### src/rtl/data_island_packet_receiver.sv
// HDMI data-island receiver: preamble/guard-band framing, TERC4 decode and packet deserialization.
// Define DATA_ISLAND_RX_ECC_CHECK_EN to compile in per-packet BCH syndrome checking.
module data_island_packet_receiver #(
  parameter int PREAMBLE_LENGTH = 8,
  parameter int MAX_PACKETS     = 18
) (
  input  logic        pixelClock,
  input  logic        reset,
  input  logic [9:0]  channel0,
  input  logic [9:0]  channel1,
  input  logic [9:0]  channel2,
  output logic        islandActive,
  output logic        packetValid,
  output logic [23:0] header,
  output logic [55:0] subpacket0,
  output logic [55:0] subpacket1,
  output logic [55:0] subpacket2,
  output logic [55:0] subpacket3,
  output logic        packetIsFirst,
  output logic        headerEccError,
  output logic [3:0]  subpacketEccError,
  output logic        islandError
);

  localparam int CNT_W = $clog2(PREAMBLE_LENGTH + 1);
  localparam int PKT_W = $clog2(MAX_PACKETS + 1);
  localparam logic [CNT_W-1:0] PRE_LEN  = CNT_W'(PREAMBLE_LENGTH);
  localparam logic [9:0]       CODE_PRE = 10'b0010101011;
  localparam logic [9:0]       CODE_GB  = 10'b0100110011;

  typedef enum logic [2:0] {IDLE, PRE_CNT, LEAD_GB, PACKET, PKT_END, TRAIL_GB} state_t;

  function automatic logic [4:0] terc4_decode(input logic [9:0] code);
    logic [4:0] r;
    case (code)
      10'b1010011100: r = 5'h10;
      10'b1001100011: r = 5'h11;
      10'b1011100100: r = 5'h12;
      10'b1011100010: r = 5'h13;
      10'b0101110001: r = 5'h14;
      10'b0100011110: r = 5'h15;
      10'b0110001110: r = 5'h16;
      10'b0100111100: r = 5'h17;
      10'b1011001100: r = 5'h18;
      10'b0100111001: r = 5'h19;
      10'b0110011100: r = 5'h1A;
      10'b1011000110: r = 5'h1B;
      10'b1010001110: r = 5'h1C;
      10'b1001110001: r = 5'h1D;
      10'b0101100011: r = 5'h1E;
      10'b1011000011: r = 5'h1F;
      default:        r = 5'h00;
    endcase
    return r;
  endfunction

  // Channel 0 carries HSYNC/VSYNC in its low nibble bits, which the receiver ignores.
  function automatic logic [2:0] terc4_upper(input logic [9:0] code);
    logic [2:0] r;
    case (code)
      10'b1010011100, 10'b1001100011, 10'b1011100100, 10'b1011100010: r = 3'b100;
      10'b0101110001, 10'b0100011110, 10'b0110001110, 10'b0100111100: r = 3'b101;
      10'b1011001100, 10'b0100111001, 10'b0110011100, 10'b1011000110: r = 3'b110;
      10'b1010001110, 10'b1001110001, 10'b0101100011, 10'b1011000011: r = 3'b111;
      default:                                                         r = 3'b000;
    endcase
    return r;
  endfunction

  logic [2:0] t0;
  logic [4:0] t1, t2;
  logic       c0_valid, c0_flag, c0_hdr;
  logic       is_pre, is_gb, is_data;

  assign t0       = terc4_upper(channel0);
  assign t1       = terc4_decode(channel1);
  assign t2       = terc4_decode(channel2);
  assign c0_valid = t0[2];
  assign c0_flag  = t0[1];
  assign c0_hdr   = t0[0];
  assign is_pre   = (channel1 == CODE_PRE) && (channel2 == CODE_PRE);
  assign is_gb    = (channel1 == CODE_GB) && (channel2 == CODE_GB) && c0_valid && c0_flag && c0_hdr;
  assign is_data  = c0_valid && t1[4] && t2[4];

  state_t           state, state_nxt;
  logic [CNT_W-1:0] cnt, cnt_nxt;
  logic [4:0]       chr, chr_nxt;
  logic [PKT_W-1:0] pkt, pkt_nxt;
  logic             first, first_nxt;
  logic             load, emit, abort;

  always_ff @(posedge pixelClock) begin
    if (reset) state <= IDLE;
    else       state <= state_nxt;
  end

  always_comb begin
    state_nxt = state;
    cnt_nxt   = cnt;
    chr_nxt   = chr;
    pkt_nxt   = pkt;
    first_nxt = first;
    load      = 1'b0;
    emit      = 1'b0;
    abort     = 1'b0;
    case (state)
      IDLE: begin
        if (is_pre) begin
          state_nxt = PRE_CNT;
          cnt_nxt   = CNT_W'(1);
        end
      end
      PRE_CNT: begin
        if (is_pre) begin
          if (cnt != PRE_LEN) cnt_nxt = cnt + 1'b1;
        end else if (is_gb && cnt >= PRE_LEN) begin
          state_nxt = LEAD_GB;
        end else begin
          state_nxt = IDLE;
        end
      end
      LEAD_GB: begin
        if (is_gb) begin
          state_nxt = PACKET;
          chr_nxt   = 5'd0;
          pkt_nxt   = '0;
          first_nxt = 1'b1;
        end else begin
          abort = 1'b1;
        end
      end
      PACKET: begin
        // Only char 0 of the first packet carries a cleared ch0[3]; later packets enter at chr 1.
        if (is_data && (c0_flag == (chr != 5'd0))) begin
          load    = 1'b1;
          chr_nxt = chr + 5'd1;
          if (chr == 5'd31) begin
            state_nxt = PKT_END;
            emit      = 1'b1;
          end
        end else begin
          abort = 1'b1;
        end
      end
      PKT_END: begin
        if (is_data) begin
          if ((int'(pkt) + 1) < MAX_PACKETS && c0_flag) begin
            load      = 1'b1;
            chr_nxt   = 5'd1;
            pkt_nxt   = pkt + 1'b1;
            first_nxt = 1'b0;
            state_nxt = PACKET;
          end else begin
            abort = 1'b1;
          end
        end else if (is_gb) begin
          state_nxt = TRAIL_GB;
        end else begin
          abort = 1'b1;
        end
      end
      TRAIL_GB: begin
        if (is_gb) state_nxt = IDLE;
        else       abort     = 1'b1;
      end
      default: state_nxt = IDLE;
    endcase
    if (abort) state_nxt = IDLE;
  end

  // Deserializer: the newest character enters at the top, so char k ends at bit k (header) / 2k (subpacket).
  logic [30:0] hdr_sr;
  logic [31:0] hdr_shift;
  logic [61:0] sp_sr    [4];
  logic [63:0] sp_shift [4];

  always_comb begin
    hdr_shift = {c0_hdr, hdr_sr};
    for (int n = 0; n < 4; n++) sp_shift[n] = {t2[n], t1[n], sp_sr[n]};
  end

  always_ff @(posedge pixelClock) begin
    if (load) begin
      hdr_sr <= hdr_shift[31:1];
      for (int n = 0; n < 4; n++) sp_sr[n] <= sp_shift[n][63:2];
    end
  end

  logic       hdr_ecc_bad;
  logic [3:0] sp_ecc_bad;

`ifdef DATA_ISLAND_RX_ECC_CHECK_EN
  function automatic logic [7:0] bch_step(input logic [7:0] r, input logic b);
    return (r >> 1) ^ ((r[0] ^ b) ? 8'h83 : 8'h00);
  endfunction

  logic [7:0] hdr_syn, hdr_syn_nxt;
  logic [7:0] sp_syn     [4];
  logic [7:0] sp_syn_nxt [4];

  // Header takes one data bit per char (chars 0-23); subpackets take two (chars 0-27), ch1 bit first.
  always_comb begin
    hdr_syn_nxt = (chr == 5'd0) ? 8'h00 : hdr_syn;
    if (chr < 5'd24) hdr_syn_nxt = bch_step(hdr_syn_nxt, c0_hdr);
    for (int n = 0; n < 4; n++) begin
      sp_syn_nxt[n] = (chr == 5'd0) ? 8'h00 : sp_syn[n];
      if (chr < 5'd28) sp_syn_nxt[n] = bch_step(bch_step(sp_syn_nxt[n], t1[n]), t2[n]);
    end
  end

  always_ff @(posedge pixelClock) begin
    if (load) begin
      hdr_syn <= hdr_syn_nxt;
      for (int n = 0; n < 4; n++) sp_syn[n] <= sp_syn_nxt[n];
    end
  end

  always_comb begin
    hdr_ecc_bad = (hdr_syn_nxt != hdr_shift[31:24]);
    for (int n = 0; n < 4; n++) sp_ecc_bad[n] = (sp_syn_nxt[n] != sp_shift[n][63:56]);
  end
`else
  assign hdr_ecc_bad = 1'b0;
  assign sp_ecc_bad  = 4'b0000;
`endif

  always_ff @(posedge pixelClock) begin
    if (reset) begin
      cnt               <= '0;
      chr               <= '0;
      pkt               <= '0;
      first             <= 1'b0;
      islandActive      <= 1'b0;
      packetValid       <= 1'b0;
      islandError       <= 1'b0;
      header            <= '0;
      subpacket0        <= '0;
      subpacket1        <= '0;
      subpacket2        <= '0;
      subpacket3        <= '0;
      packetIsFirst     <= 1'b0;
      headerEccError    <= 1'b0;
      subpacketEccError <= '0;
    end else begin
      cnt          <= cnt_nxt;
      chr          <= chr_nxt;
      pkt          <= pkt_nxt;
      first        <= first_nxt;
      islandActive <= (state_nxt == LEAD_GB) || (state_nxt == PACKET) ||
                      (state_nxt == PKT_END) || (state_nxt == TRAIL_GB);
      packetValid  <= emit;
      islandError  <= abort;
      if (emit) begin
        header            <= hdr_shift[23:0];
        subpacket0        <= sp_shift[0][55:0];
        subpacket1        <= sp_shift[1][55:0];
        subpacket2        <= sp_shift[2][55:0];
        subpacket3        <= sp_shift[3][55:0];
        packetIsFirst     <= first;
        headerEccError    <= hdr_ecc_bad;
        subpacketEccError <= sp_ecc_bad;
      end
    end
  end

endmodule

### config.mk
export PLATFORM = asap7
export DESIGN_NAME = data_island_packet_receiver
export DESIGN_NICKNAME = d
export VERILOG_FILES = /design/src/rtl/data_island_packet_receiver.sv
export SDC_FILE = /design/constraint.sdc
export NUM_CORES = 1
export LEC_CHECK = 0
export ABC_AREA = 1
export BUFFER_PORTS_ARGS = -buffer_cell BUFx2_ASAP7_75t_R
export CORE_MARGIN = 1
export CORE_UTILIZATION = 25
export CORNER = BC
export CTS_CLUSTER_DIAMETER = 40
export DETAILED_ROUTE_END_ITERATION = 7
export SYNTH_ARGS = -nofsm -noshare
export SYNTH_HDL_FRONTEND = slang
export SYNTH_SLANG_ARGS = --single-unit
### constraint.sdc
# times in ps, capacitances in fF
create_clock -name pixelClock -period 594 [get_ports pixelClock]
set_input_delay 89.1 -clock pixelClock [delete_from_list [all_inputs] [get_ports pixelClock]]
set_output_delay 89.1 -clock pixelClock [all_outputs]
set_load 1 [all_outputs]
# After elaboration in Yosys (flattened, before gate mapping)

Memory sizes are Yosys's and may differ from the RTL's.
Index checks and enable logic that the tools add are counted.

Register bits: 301
Bits in writable memories: 248
Input bits: 32
Output and inout port bits: 257
Logic and storage cells: 164
Memories kept: 1

Memories:

| name  | depth | width | rd ports | clocked after Yosys merged registers in | wr ports | line | text |
|---|---|---|---|---|---|---|---|
| sp_sr | 4     | 62    | 4        | 0                                       | 4        | 174  | `logic [61:0] sp_sr [4];` |

$add $sub $neg: 4
Magnitude comparators: 2
Equality and inequality tests: 71
Muxes and demuxes: 45
Reduce and logical (&&, ||, !) cells: 26

Operator list:

| operator               | number |
|---|---|
| $eq A10 B10 Y1 const B | 27 |
| $eq A10 B9 Y1 const B  | 23 |
| $pmux W5 S16           | 2 |
| $mux W3                | 10 |
| $mux W5                | 6 |
| $eq A10 B8 Y1 const B  | 2 |
| $pmux W3 S6            | 1 |
| $reduce_or A4 Y1       | 4 |
| $mux W1                | 15 |
| $pmux W5 S3            | 1 |
| $ne A2 B2 Y1 const B   | 7 |
| $eq A3 B2 Y1 const B   | 4 |
| $eq A3 B3 Y1 const B   | 4 |
| $mux W4                | 3 |
| $pmux W3 S4            | 1 |
| $add A5 B1 Y5 const B  | 2 |
| $logic_and A1 B1 Y1    | 10 |
| $pmux W5 S2            | 1 |
| $pmux W4 S2            | 1 |
| $reduce_and A4 Y1      | 2 |
| $add A5 B1 Y6 const B  | 1 |
| $lt A6 B5 Y1 const B   | 1 |
| $eq A5 B5 Y1 const B   | 1 |
| $reduce_and A5 Y1      | 1 |
| 14 further kinds       | 18 |

# Logic depth before layout (Yosys ltp)

Gate-level depths: netlist of the first run.

Depth after elaboration: 15
Gate-level depth with buffers: 17
Depth with buffers taken out: 15

# Least setup slack after synthesis of the first run

OpenSTA, ideal clock, no wires.

Path type: in2reg
Start: input port channel2[7]
End: register hdr_sr[24]
Setup time: 14.5 ps
Arrival time: 326.1 ps
Data required time: 579.5 ps
Path slack: 253.4 ps
Stages: 15
Path buffers: 3
Cells stage by stage: BUFx2 > INVx1 > NAND2x1 > NOR2x1 > NAND2x1 > AOI21x1 > NOR2x1 > NAND2x1 > NOR2x2 > NOR3x1 > NAND2x2 > NAND2x2 > BUFx3 > BUFx3 > OAI21x1

Word-level cells in the longest chain between the ends: 6
Elaborated cells between the ends (all ways): 22
Those cells by class: eq/ne: 16; mux: 4; reduce/logical: 2

RTL lines:

| element                                                | line | text |
|---|---|---|
| from (decl)                                            | 11   | `input logic [9:0] channel2,` |
| $eq A10 B10 Y1 / $eq A10 B9 Y1 (equally long branches) | 35   | `case (code)` |
| $pmux W5 S16 *                                         | 35   |  |
| $logic_and A1 B1 Y1 *                                  | 83   | `assign is_data = c0_valid && t1[4] && t2[4];` |
| $logic_and A1 B1 Y1                                    | 134  | `if (is_data && (c0_flag == (chr != 5'd0))) begin` |
| $mux W1                                                | 134  |  |
| $pmux W1 S2 *                                          | 106  | `case (state)` |
| to (signal assigned)                                   | 184  | `hdr_sr <= hdr_shift[31:1];` |
| to (decl)                                              | 172  | `logic [30:0] hdr_sr;` |

Every way passes the cells marked *; elsewhere a longest branch is shown, timed or not.
A chain may end at the register's enable or synchronous reset.

==> impl_metrics.tcl, run 1 <==
set metrics [dict create \
    hold_path.class "reg2reg" \
    gpl.final_weighted_congestion 0.547 \
    layout_min_cycle_time_ps 477 \
    finalSetupViolations 0 \
    pwr_density_cell_nw_per_um2 6400 \
    compound_gate_portion_of_the_synthesized_area_pct 19.3 \
    grt_start_max_net_pins 96 \
    drt-initial-drc-count 369 \
    unrepaired_setup_endpoints_after_global_routing "no" \
    worst_skew_pair.late_latency_ps 75 \
    final-instance-count-excl-fill 3611 \
    endpoint_kind "register" \
    synth_simple_gate_area_share_pct 26.5 \
    core.rowCount 143 \
    min_from "hdr_sr[15]" \
    port_buffers 283 \
    synth_ff_type "DFFHQNx1_ASAP7_75t_R" \
    cts_inserted_buffers 34 \
    number_of_register_bits_inferred_by_synthesis 549 \
    whs_ps 34.7 \
    final_antenna_net_count 0 \
    run_status "completed" \
    ff2ff_setup_slack_ps 155 \
    reg2reg_from "chr[0]" \
    maxCapViolations 0 \
    post-cts-setup-buffer-count 0 \
    fillers 6721 \
    groute.usage.overall_pct 5.26 \
    htree_levels 2 \
    syn_area_per_cell_sq_um 0.124 \
    timing_max_transition_violations_final 0 \
    asr_flop_ratio_synth_pct 0 \
    yosysWarningCount 1 \
    clkSlewWorstSetupHoldPaths_ps 17 \
    slew_at_the_pin_closest_to_its_max_slew_limit_ps 256 \
    route.detailed.vias_per_inst 6.21 \
    setup_total_negative_slack_ps 0 \
    worst_r2r_endpoint "sp_sr[0][9]" \
    die_x_microns 40.8 \
    layout_worst_path_cycle_share_pct 80.3 \
    largest_vdd_supply_drop_mv 2.82 \
    n_antenna_cell 0 \
    timing_worst_setup_path_type "in2reg" \
    worst_ep_required_time_ps 656 \
    netlist_instances 3028 \
    initial_core_util_pct 25.2 \
    finalClockSkew_ps 8.87 \
    cts_repair_resize_count 0 \
    clock-sinks 549 \
    cts_tree "done" \
    final_nets 3261 \
    drt_first_pass_iters 4 \
    yosys.area_share.xor_xnor_pct 0.256 \
    worstHoldEndpoint "hdr_sr[15]" \
    cp_max_stage_cell "NAND2x2_ASAP7_75t_R" \
    yosys.area_share.adder_pct 0 \
    finalHoldViolCount 0 \
    post_cts_hold_buffer_count 0 \
    cell_by_cell_trace_of_the_critical_path "BUFx2, NAND2x1, NOR2x1, NAND2x1, AOI21x1, NOR2x1, NAND2x2, XOR2x2, NOR3x1, NAND2x2, NAND2x2, BUFx24, NAND2x1, OAI21x1" \
    critPathMaxStageDelay_ps 61 \
    ctsLongestPathBuffers 3 \
    detailed_place_hpwl_mm 5.32 \
    grt_pass1_wl_mm 11.3 \
    root_buffer "BUFx8_ASAP7_75t_R" \
    routed-via-count 22400 \
    post-place-cells 3551 \
    max_freq_mhz 2100 \
    crit_arrival_ps 540 \
    worst-path-max-fanout 79 \
    grt_overflow_total 0 \
    synthDistinctLibCells 32 \
    number_of_global_route_vias_before_repair 20900 \
    ff2ff_path_depth 9 \
    vertical_die_dimension_microns 40.8 \
    placeableCoreArea_sq_um 1490 \
    worstSetupStartpointType "primary input" \
    floorplan.io_pins 289 \
    syn_to_final_growth_pct 9.34 \
    route.final.wire_length_mm 7.32 \
    fp.dieArea_sq_um 1660 \
    maxSlewHeadroom_pct 20.1 \
    drive_above_1_share_pct 13.5 \
    standby_leakage_power_nw 294 \
    drcViolationCount 0 \
    post_drt_wl_per_cell_microns 2.03 \
    post_synth_instance_area_sq_um 376 \
    post_synthesis_sequential_area_ratio_pct 42.6 \
    worst_hold_path.num_cells 1 \
    largest_family_of_logic_cells_by_synthesized_area "simple AND/OR/NAND/NOR gates" \
]
[how the worst max path moves through the flow]
stage | startpoint | endpoint | depth (start not counted)
2_1_floorplan | channel2[7] | hdr_sr[24] | 15
5_1_grt | channel1[8] | sp_sr[0][13] | 17
3_5_place_dp | channel1[6] | sp_sr[0][10] | 17
4_1_cts | channel1[6] | sp_sr[0][9] | 17
3_3_place_gp | channel1[8] | sp_sr[0][12] | 17
6_report | channel0[3] | sp_sr[0][9] | 14
[routing by layer]
metal  global-route usage, %  routed length [microns]  up-vias
M7                         0                        0        -
M6                         0                        0        0
M5                      1.19                      218        0
M4                      1.32                      439      228
M3                      10.2                     3430      669
M2                      12.9                     3230    12000
M1                         -                        -     9486
[Yosys cell counts, types with 14 or more instances]
cell type             instances  share of area [%]
BUFx12f_ASAP7_75t_R          22                1.5
NAND2x1_ASAP7_75t_R         855                 20
OR4x1_ASAP7_75t_R            14               0.38
BUFx2_ASAP7_75t_R            77                1.5
AND3x1_ASAP7_75t_R           15               0.35
INVx1_ASAP7_75t_R           584                6.8
NAND3x1_ASAP7_75t_R          30                1.3
AO21x1_ASAP7_75t_R           37               0.86
AND2x2_ASAP7_75t_R           18               0.42
OAI21x1_ASAP7_75t_R         302                9.4
AOI21x1_ASAP7_75t_R         280                8.7
DFFHQNx1_ASAP7_75t_R        549                 43
NOR2x1_ASAP7_75t_R          125                2.9
BUFx3_ASAP7_75t_R            54                1.3
[cell families after synthesis]
group,count (synthesis)
DFF,549
AOI/OAI and AO/OA,632
buffers and inverters,750
and+or+nand+nor,1090
xor gates and xnor gates,6
other,1
[worst max-delay path: cells and delay by family]
family	cells	cell delay, ps
AND/OR/NAND/NOR	9	252
buffers and inverters	2	61
XOR/XNOR	1	29
AO/OA/AOI/OAI	2	23
[where the power goes]
| part | internal (W) | switching [W] |
|---|---|---|
| sequential | 0.00139 | 0.0000000000181 |
| combinational | 0.0000128 | 0.0000482 |
| clock | 0.000618 | 0.000563 |
[cell type report]
type	instances	area, sq um	share of cell area, %
clock inverter	11	2.78	0.677
inverter	592	26.0	6.32
timing repair buffer	319	25.7	6.25
tie	5	0.219	0.0532
clock buffer	49	12.7	3.09
sequential	549	160	38.9
tap	358	10.4	2.54
multi-input combinational	1728	173	42.1
[through the flow]
step,power (W),setup WS [ps],utilization (%),instance area (sq um)
global route,0.00270,88.5,27.5,411
finish,0.00263,117,27.5,411
CTS,0.00266,170,27.5,411
global placement,0.00150,85.5,26.5,396
floorplan,0.00149,253,-,376
detailed placement,0.00150,82.9,26.5,396
[layout by cell type, fill, tap and decap left out, types with 15 or more instances in the layout]
cell type,n
AND3x1_ASAP7_75t_R,15
INVx1_ASAP7_75t_R,584
OAI21x1_ASAP7_75t_R,302
DFFHQNx1_ASAP7_75t_R,549
AO21x1_ASAP7_75t_R,37
NAND2x1_ASAP7_75t_R,855
NOR2x1_ASAP7_75t_R,125
NAND3x1_ASAP7_75t_R,29
BUFx2_ASAP7_75t_R,286
AND2x2_ASAP7_75t_R,18
AOI21x1_ASAP7_75t_R,280
BUFx3_ASAP7_75t_R,20
BUFx16f_ASAP7_75t_R,30
[state kept, by name, summed over array words and instances (netlist names), 5 cells and up]
register,cells
chr,5
hdr_sr,31
header,24
pkt,5
sp_sr,248
subpacket0,56
subpacket1,56
subpacket2,56
subpacket3,56
No activity file was read; power rests on OpenSTA's default activity.
==> run 2: changes to the inputs <==
clock period = 400 ps   (was 594 ps; I/O delays follow)
==> run 2 against run 1 <==
Critical path type is now reg2reg. Critical path depth fell by 5. Final area rose by 0.90%. Via count about the same. Register-to-register slack got worse by 58 ps. Clock skew rose by 2.1 ps. Largest cell class unchanged. Worst hold slack worse by 18 ps. Setup slack got worse by 20 ps.
==> impl_metrics.tcl, run 2 (synthesized netlist as in run 1, its figures left out) <==
set metrics [dict create \
    run_status "completed" \
    power.share.clock_pct 44.8 \
    maxCapViolations 0 \
    final_cell_mix "NAND2x1_ASAP7_75t_R, INVx1_ASAP7_75t_R, DFFHQNx1_ASAP7_75t_R" \
    placeableCoreArea_sq_um 1490 \
    final_nets 3301 \
    pwr_density_cell_nw_per_um2 9390 \
    switching_power_w 0.000891 \
    floorplan.io_pins 289 \
    cts_repair_resize_count 0 \
    slew_at_the_pin_closest_to_its_max_slew_limit_ps 202 \
    number_of_global_route_vias_before_repair 21100 \
    drcViolationCount 0 \
    unrepaired_setup_endpoints_after_global_routing "no" \
    wl_m3_mm 3.48 \
    post_drt_wl_per_cell_microns 2.03 \
    max_flop_register "sp_sr" \
    cts_inserted_buffers 31 \
    ctsLongestPathBuffers 3 \
    clock-sinks 549 \
    layout_min_cycle_time_ps 303 \
    worstSetupStartpointType "register" \
    fp.dieArea_sq_um 1660 \
    dr_wl_m4_microns 477 \
    groute.usage.overall_pct 5.29 \
    routed.top_layer "M5" \
    grt_overflow_total 0 \
    routed-via-count 22400 \
    route.detailed.vias_per_inst 6.13 \
    max_freq_mhz 3300 \
    initial_core_util_pct 25.2 \
    detailed_place_hpwl_mm 5.67 \
    route.final.wire_length_mm 7.42 \
    largest_vdd_supply_drop_mv 4.90 \
    grt_start_max_net_pins 61 \
    worst-path-max-fanout 29 \
    crit_arrival_ps 378 \
    finalClockSkew_ps 11.0 \
    maxSlewHeadroom_pct 36.9 \
    standby_leakage_power_nw 300 \
    post-cts-setup-buffer-count 0 \
    largest_reg_flops 248 \
    root_buffer "BUFx8_ASAP7_75t_R" \
    cts_tree "done" \
    timing_max_transition_violations_final 0 \
    hold_path.class "in2reg" \
    mostFrequentLayoutCell "NAND2x1_ASAP7_75t_R" \
    gpl.final_weighted_congestion 0.531 \
    timing_worst_setup_path_type "reg2reg" \
    drive_above_1_share_pct 14.6 \
    power.share.switching_pct 22.9 \
    setup_total_negative_slack_ps 0 \
    htree_levels 1 \
    syn_to_final_growth_pct 10.3 \
    drt_first_pass_iters 4 \
    fillers 6728 \
    core.rowCount 143 \
    n_antenna_cell 0 \
    finalSetupViolations 0 \
    post_cts_hold_buffer_count 1 \
    postPlaceCellArea_sq_um 400 \
    combinationalPowerShare_pct 2.4 \
    die_x_microns 40.8 \
    clkSlewWorstSetupHoldPaths_ps 16 \
    sequential_cell_fraction_of_total_power_pct 52.8 \
    worst_ep_required_time_ps 475 \
    finalHoldViolCount 0 \
    vertical_die_dimension_microns 40.8 \
    wl_m2_mm 3.28 \
    final_antenna_net_count 0 \
    internal_power_w 0.00301 \
    endpoint_kind "register" \
    port_buffers 283 \
    fin_area_sq_um 415 \
    grt_pass1_wl_mm 11.4 \
    drt-initial-drc-count 280 \
    final_core_utilization_pct 27.8 \
    worst_skew_pair.late_latency_ps 84 \
    layout_worst_path_cycle_share_pct 75.7 \
]
-- run 2: cell type report --
type                            instances  area, sq um  area share, %
Timing Repair Buffer                  362         29.9           7.21
Tie cell                                5        0.219         0.0527
Multi-Input combinational cell       1728          173           41.8
Sequential cell                       549          160           38.6
Tap cell                              358         10.4           2.52
Clock inverter                          9         2.35          0.566
Clock buffer                           49         12.7           3.05
Inverter                              592         26.0           6.27
-- run 2: worst paths after layout --
| path | startpoint | endpoint | slack, ps | depth (start not counted) |
|---|---|---|---|---|
| hold reg to reg | sp_sr[3][1] | sp_sr[3][1] | 35 | 1 |
| setup reg to reg | chr[0] | subpacket0[11] | 97 | 9 |
| hold / removal | reset | subpacket1[24] | 17 | 3 |
| setup / recovery | chr[0] | subpacket0[11] | 97 | 9 |
-- run 2: metal layers --
metal / up-vias / track usage [%]
M1: 9566 / -
M2: 12000 / 13.1
M3: 615 / 10.3
M4: 222 / 1.43
M5: 0 / 0.945
M6: 0 / 0
M7: - / 0
-- run 2: metrics by stage --
stage / hold WS [ps] / total power (W) / instances / setup WS, ps
2_1_floorplan: 33.6 / 0.00221 / 3032 / 88.5
3_3_place_gp: 34.4 / 0.00223 / 3593 / 23.4
3_5_place_dp: 34.6 / 0.00223 / 3593 / 19.8
4_1_cts: 12.1 / 0.00394 / 3652 / 104
5_1_grt: 14.6 / 0.00400 / 3652 / 80.2
6_report: 17.2 / 0.00390 / 3652 / 97.3
-- run 2: power groups by stage --
stage / Combinational (W) / Clock, W / Sequential, W
floorplan: 0.0000737 / 0 / 0.00214
global route: 0.0000986 / 0.00185 / 0.00206
CTS: 0.0000943 / 0.00179 / 0.00206
global placement: 0.0000939 / 0 / 0.00214
detailed placement: 0.0000940 / 0 / 0.00214
finish: 0.0000935 / 0.00175 / 0.00206
-- run 2: critical path, stage by stage (launching register included) --
cell	delay, ps
DFFHQNx1_ASAP7_75t_R	48
NOR2x1_ASAP7_75t_R	19
AND3x1_ASAP7_75t_R	19
AND2x2_ASAP7_75t_R	23
INVx1_ASAP7_75t_R	55
NOR2x2_ASAP7_75t_R	25
BUFx6f_ASAP7_75t_R	21
BUFx6f_ASAP7_75t_R	31
NAND2x1_ASAP7_75t_R	18
AOI21x1_ASAP7_75t_R	8
==> run 3: changes to the inputs <==
clock period = 251 ps   (was 400 ps; I/O delays follow)
==> run 3 against run 2 <==
Highest routed layer unchanged. Global-route usage is 0.18 points higher. Flip-flop and latch count stayed put. The flow now finishes with violations (setup timing). Utilization is 2.9 points higher. Non-clock buffer count is 226 higher. Sequential power is 59% higher. Fmax is 14% higher.
==> impl_metrics.tcl, run 3 (synthesized netlist as in run 1, its figures left out) <==
set metrics [dict create \
    sequential_cell_fraction_of_total_power_pct 52.2 \
    cell_by_cell_trace_of_the_critical_path "NOR2x1, AND2x2, XOR2x2, NOR2x1, AO21x1, AND2x4, NAND3x2, NAND2x2, BUFx6f, BUFx16f, NAND2x1, OAI21x1" \
    core.rowCount 143 \
    cp_max_stage_cell "DFFHQNx1_ASAP7_75t_R" \
    drive_above_1_share_pct 24.5 \
    whs_ps 12.8 \
    worst_ep_required_time_ps 327 \
    max_freq_mhz 3770 \
    crit_arrival_ps 341 \
    endpoint_kind "register" \
    critPathMaxStageDelay_ps 42 \
    number_of_global_route_vias_before_repair 22200 \
    final_cell_mix "NAND2x1_ASAP7_75t_R, INVx1_ASAP7_75t_R, DFFHQNx1_ASAP7_75t_R" \
    drt_first_pass_iters 4 \
    grt_pass1_wl_mm 11.8 \
    layout_min_cycle_time_ps 265 \
    fp.dieArea_sq_um 1660 \
    die_x_microns 40.8 \
    standby_leakage_power_nw 367 \
    finalClockSkew_ps 11.3 \
    timing_worst_setup_path_type "reg2reg" \
    grt_start_max_net_pins 46 \
    maxSlewHeadroom_pct 57.0 \
    post_drt_wl_per_cell_microns 1.99 \
    largest_vdd_supply_drop_mv 6.68 \
    pwr_density_cell_nw_per_um2 13700 \
    fillers 6747 \
    post_route_setup_slack_ps -14.0 \
    htree_levels 1 \
    timing.critical_path.max_delay_family "simple AND/OR/NAND/NOR gates" \
    max_flop_register "sp_sr" \
    port_buffers 283 \
    worstSetupStartpointType "register" \
    internal_power_w 0.00490 \
    final_nets 3527 \
    gpl.final_weighted_congestion 0.526 \
    combinationalPowerShare_pct 3.0 \
    finalHoldViolCount 0 \
    groute.usage.overall_pct 5.47 \
    timing_max_transition_violations_final 0 \
    failed_checks "setup timing" \
    cts_inserted_buffers 31 \
    ctsLongestPathBuffers 3 \
    slew_at_the_pin_closest_to_its_max_slew_limit_ps 138 \
    n_antenna_cell 0 \
    mostFrequentLayoutCell "NAND2x1_ASAP7_75t_R" \
    dp_slack_ps -88.6 \
    placeableCoreArea_sq_um 1490 \
    power.share.clock_pct 44.9 \
    largest_reg_flops 248 \
    finalSetupViolations 454 \
    run_status "complete, but fails checks" \
    unrepaired_setup_endpoints_after_global_routing "yes" \
    worst-path-max-fanout 38 \
    final_antenna_net_count 0 \
    cts_tree "done" \
    route.final.wire_length_mm 7.70 \
    root_buffer "BUFx8_ASAP7_75t_R" \
    maxCapViolations 0 \
    clock-sinks 549 \
    vertical_die_dimension_microns 40.8 \
    route.detailed.vias_per_inst 6.05 \
    syn_to_final_growth_pct 21.8 \
    clkSlewWorstSetupHoldPaths_ps 15 \
    routed-via-count 23500 \
    grt_overflow_total 0 \
    switching_power_w 0.00139 \
    worst_skew_pair.late_latency_ps 83 \
    worst-path-buf-inv 2 \
    hold_path.class "in2reg" \
    drcViolationCount 0 \
    power.share.switching_pct 22.1 \
    layout_worst_path_cycle_share_pct 106 \
    initial_core_util_pct 25.2 \
    detailed_place_hpwl_mm 5.70 \
    critPathMostFrequentCell "NOR2x1_ASAP7_75t_R" \
    floorplan.io_pins 289 \
    drt-initial-drc-count 256 \
]
-- run 3: area by class of cell --
cell class / instances / area (sq um) / area share (%)
Clock buffer: 48 / 13.3 / 2.91
Clock inverter: 10 / 1.68 / 0.366
Inverter: 592 / 26.2 / 5.73
Multi-Input combinational cell: 1728 / 182 / 39.8
Sequential cell: 549 / 160 / 35.0
Tap cell: 358 / 10.4 / 2.28
Tie cell: 5 / 0.219 / 0.0478
Timing Repair Buffer: 588 / 63.6 / 13.9
-- run 3: worst reg2reg max path: stages, from the launching register on --
cell	delay (ps)
DFFHQNx1_ASAP7_75t_R	42
NOR2x1_ASAP7_75t_R	13
AND2x2_ASAP7_75t_R	18
XOR2x2_ASAP7_75t_R	26
NOR2x1_ASAP7_75t_R	8
AO21x1_ASAP7_75t_R	19
AND2x4_ASAP7_75t_R	17
NAND3x2_ASAP7_75t_R	12
NAND2x2_ASAP7_75t_R	11
BUFx6f_ASAP7_75t_R	17
BUFx16f_ASAP7_75t_R	38
NAND2x1_ASAP7_75t_R	33
OAI21x1_ASAP7_75t_R	10
-- run 3: per-layer routing --
layer / track usage, % / wire length [microns]
M4: 1.09 / 416
M2: 13.6 / 3440
M5: 1.09 / 215
M6: 0 / 0
M3: 10.9 / 3620
M7: 0 / 0
-- run 3: path summary, 6_finish.rpt --
| check | start | to | slack [ps] | cells past startpoint |
|---|---|---|---|---|
| max reg2reg | pkt[1] | sp_sr[0][2] | -14 | 12 |
| max | pkt[1] | sp_sr[0][2] | -14 | 12 |
| min reg2reg | sp_sr[0][52] | sp_sr[0][52] | 35 | 1 |
| min | reset | subpacket1[3] | 13 | 4 |
-- run 3: per-stage QoR --
stage	total power (W)	setup TNS (ps)	util, %	std cells	cell area (sq um)
finish	0.00630	-2387	30.6	3878	458
global placement	0.00359	-37426	28.0	3763	418
floorplan	0.00352	-13205	-	3032	379
detailed placement	0.00359	-37902	28.0	3763	418
global route	0.00646	-8592	30.6	3878	458
CTS	0.00636	-2159	30.1	3861	450
-- run 3: power groups by stage --
stage	clock network, W	logic (W)	registers, W
after detailed placement	0	0.000188	0.00340
after CTS	0.00289	0.000189	0.00329
final	0.00282	0.000187	0.00328
after global placement	0	0.000187	0.00340
after global routing	0.00298	0.000197	0.00328
after floorplan	0	0.000120	0.00340
-- run 3: what timing repair did --
item                                   4_1_cts  5_1_grt
resized for setup                          193      116
setup endpoints to repair                  457      518
setup buffers                               15        6
cloned                                      24       12
endpoints found under the hold margin       19        0
hold buffers                                 2        0
pin swaps                                   17       16
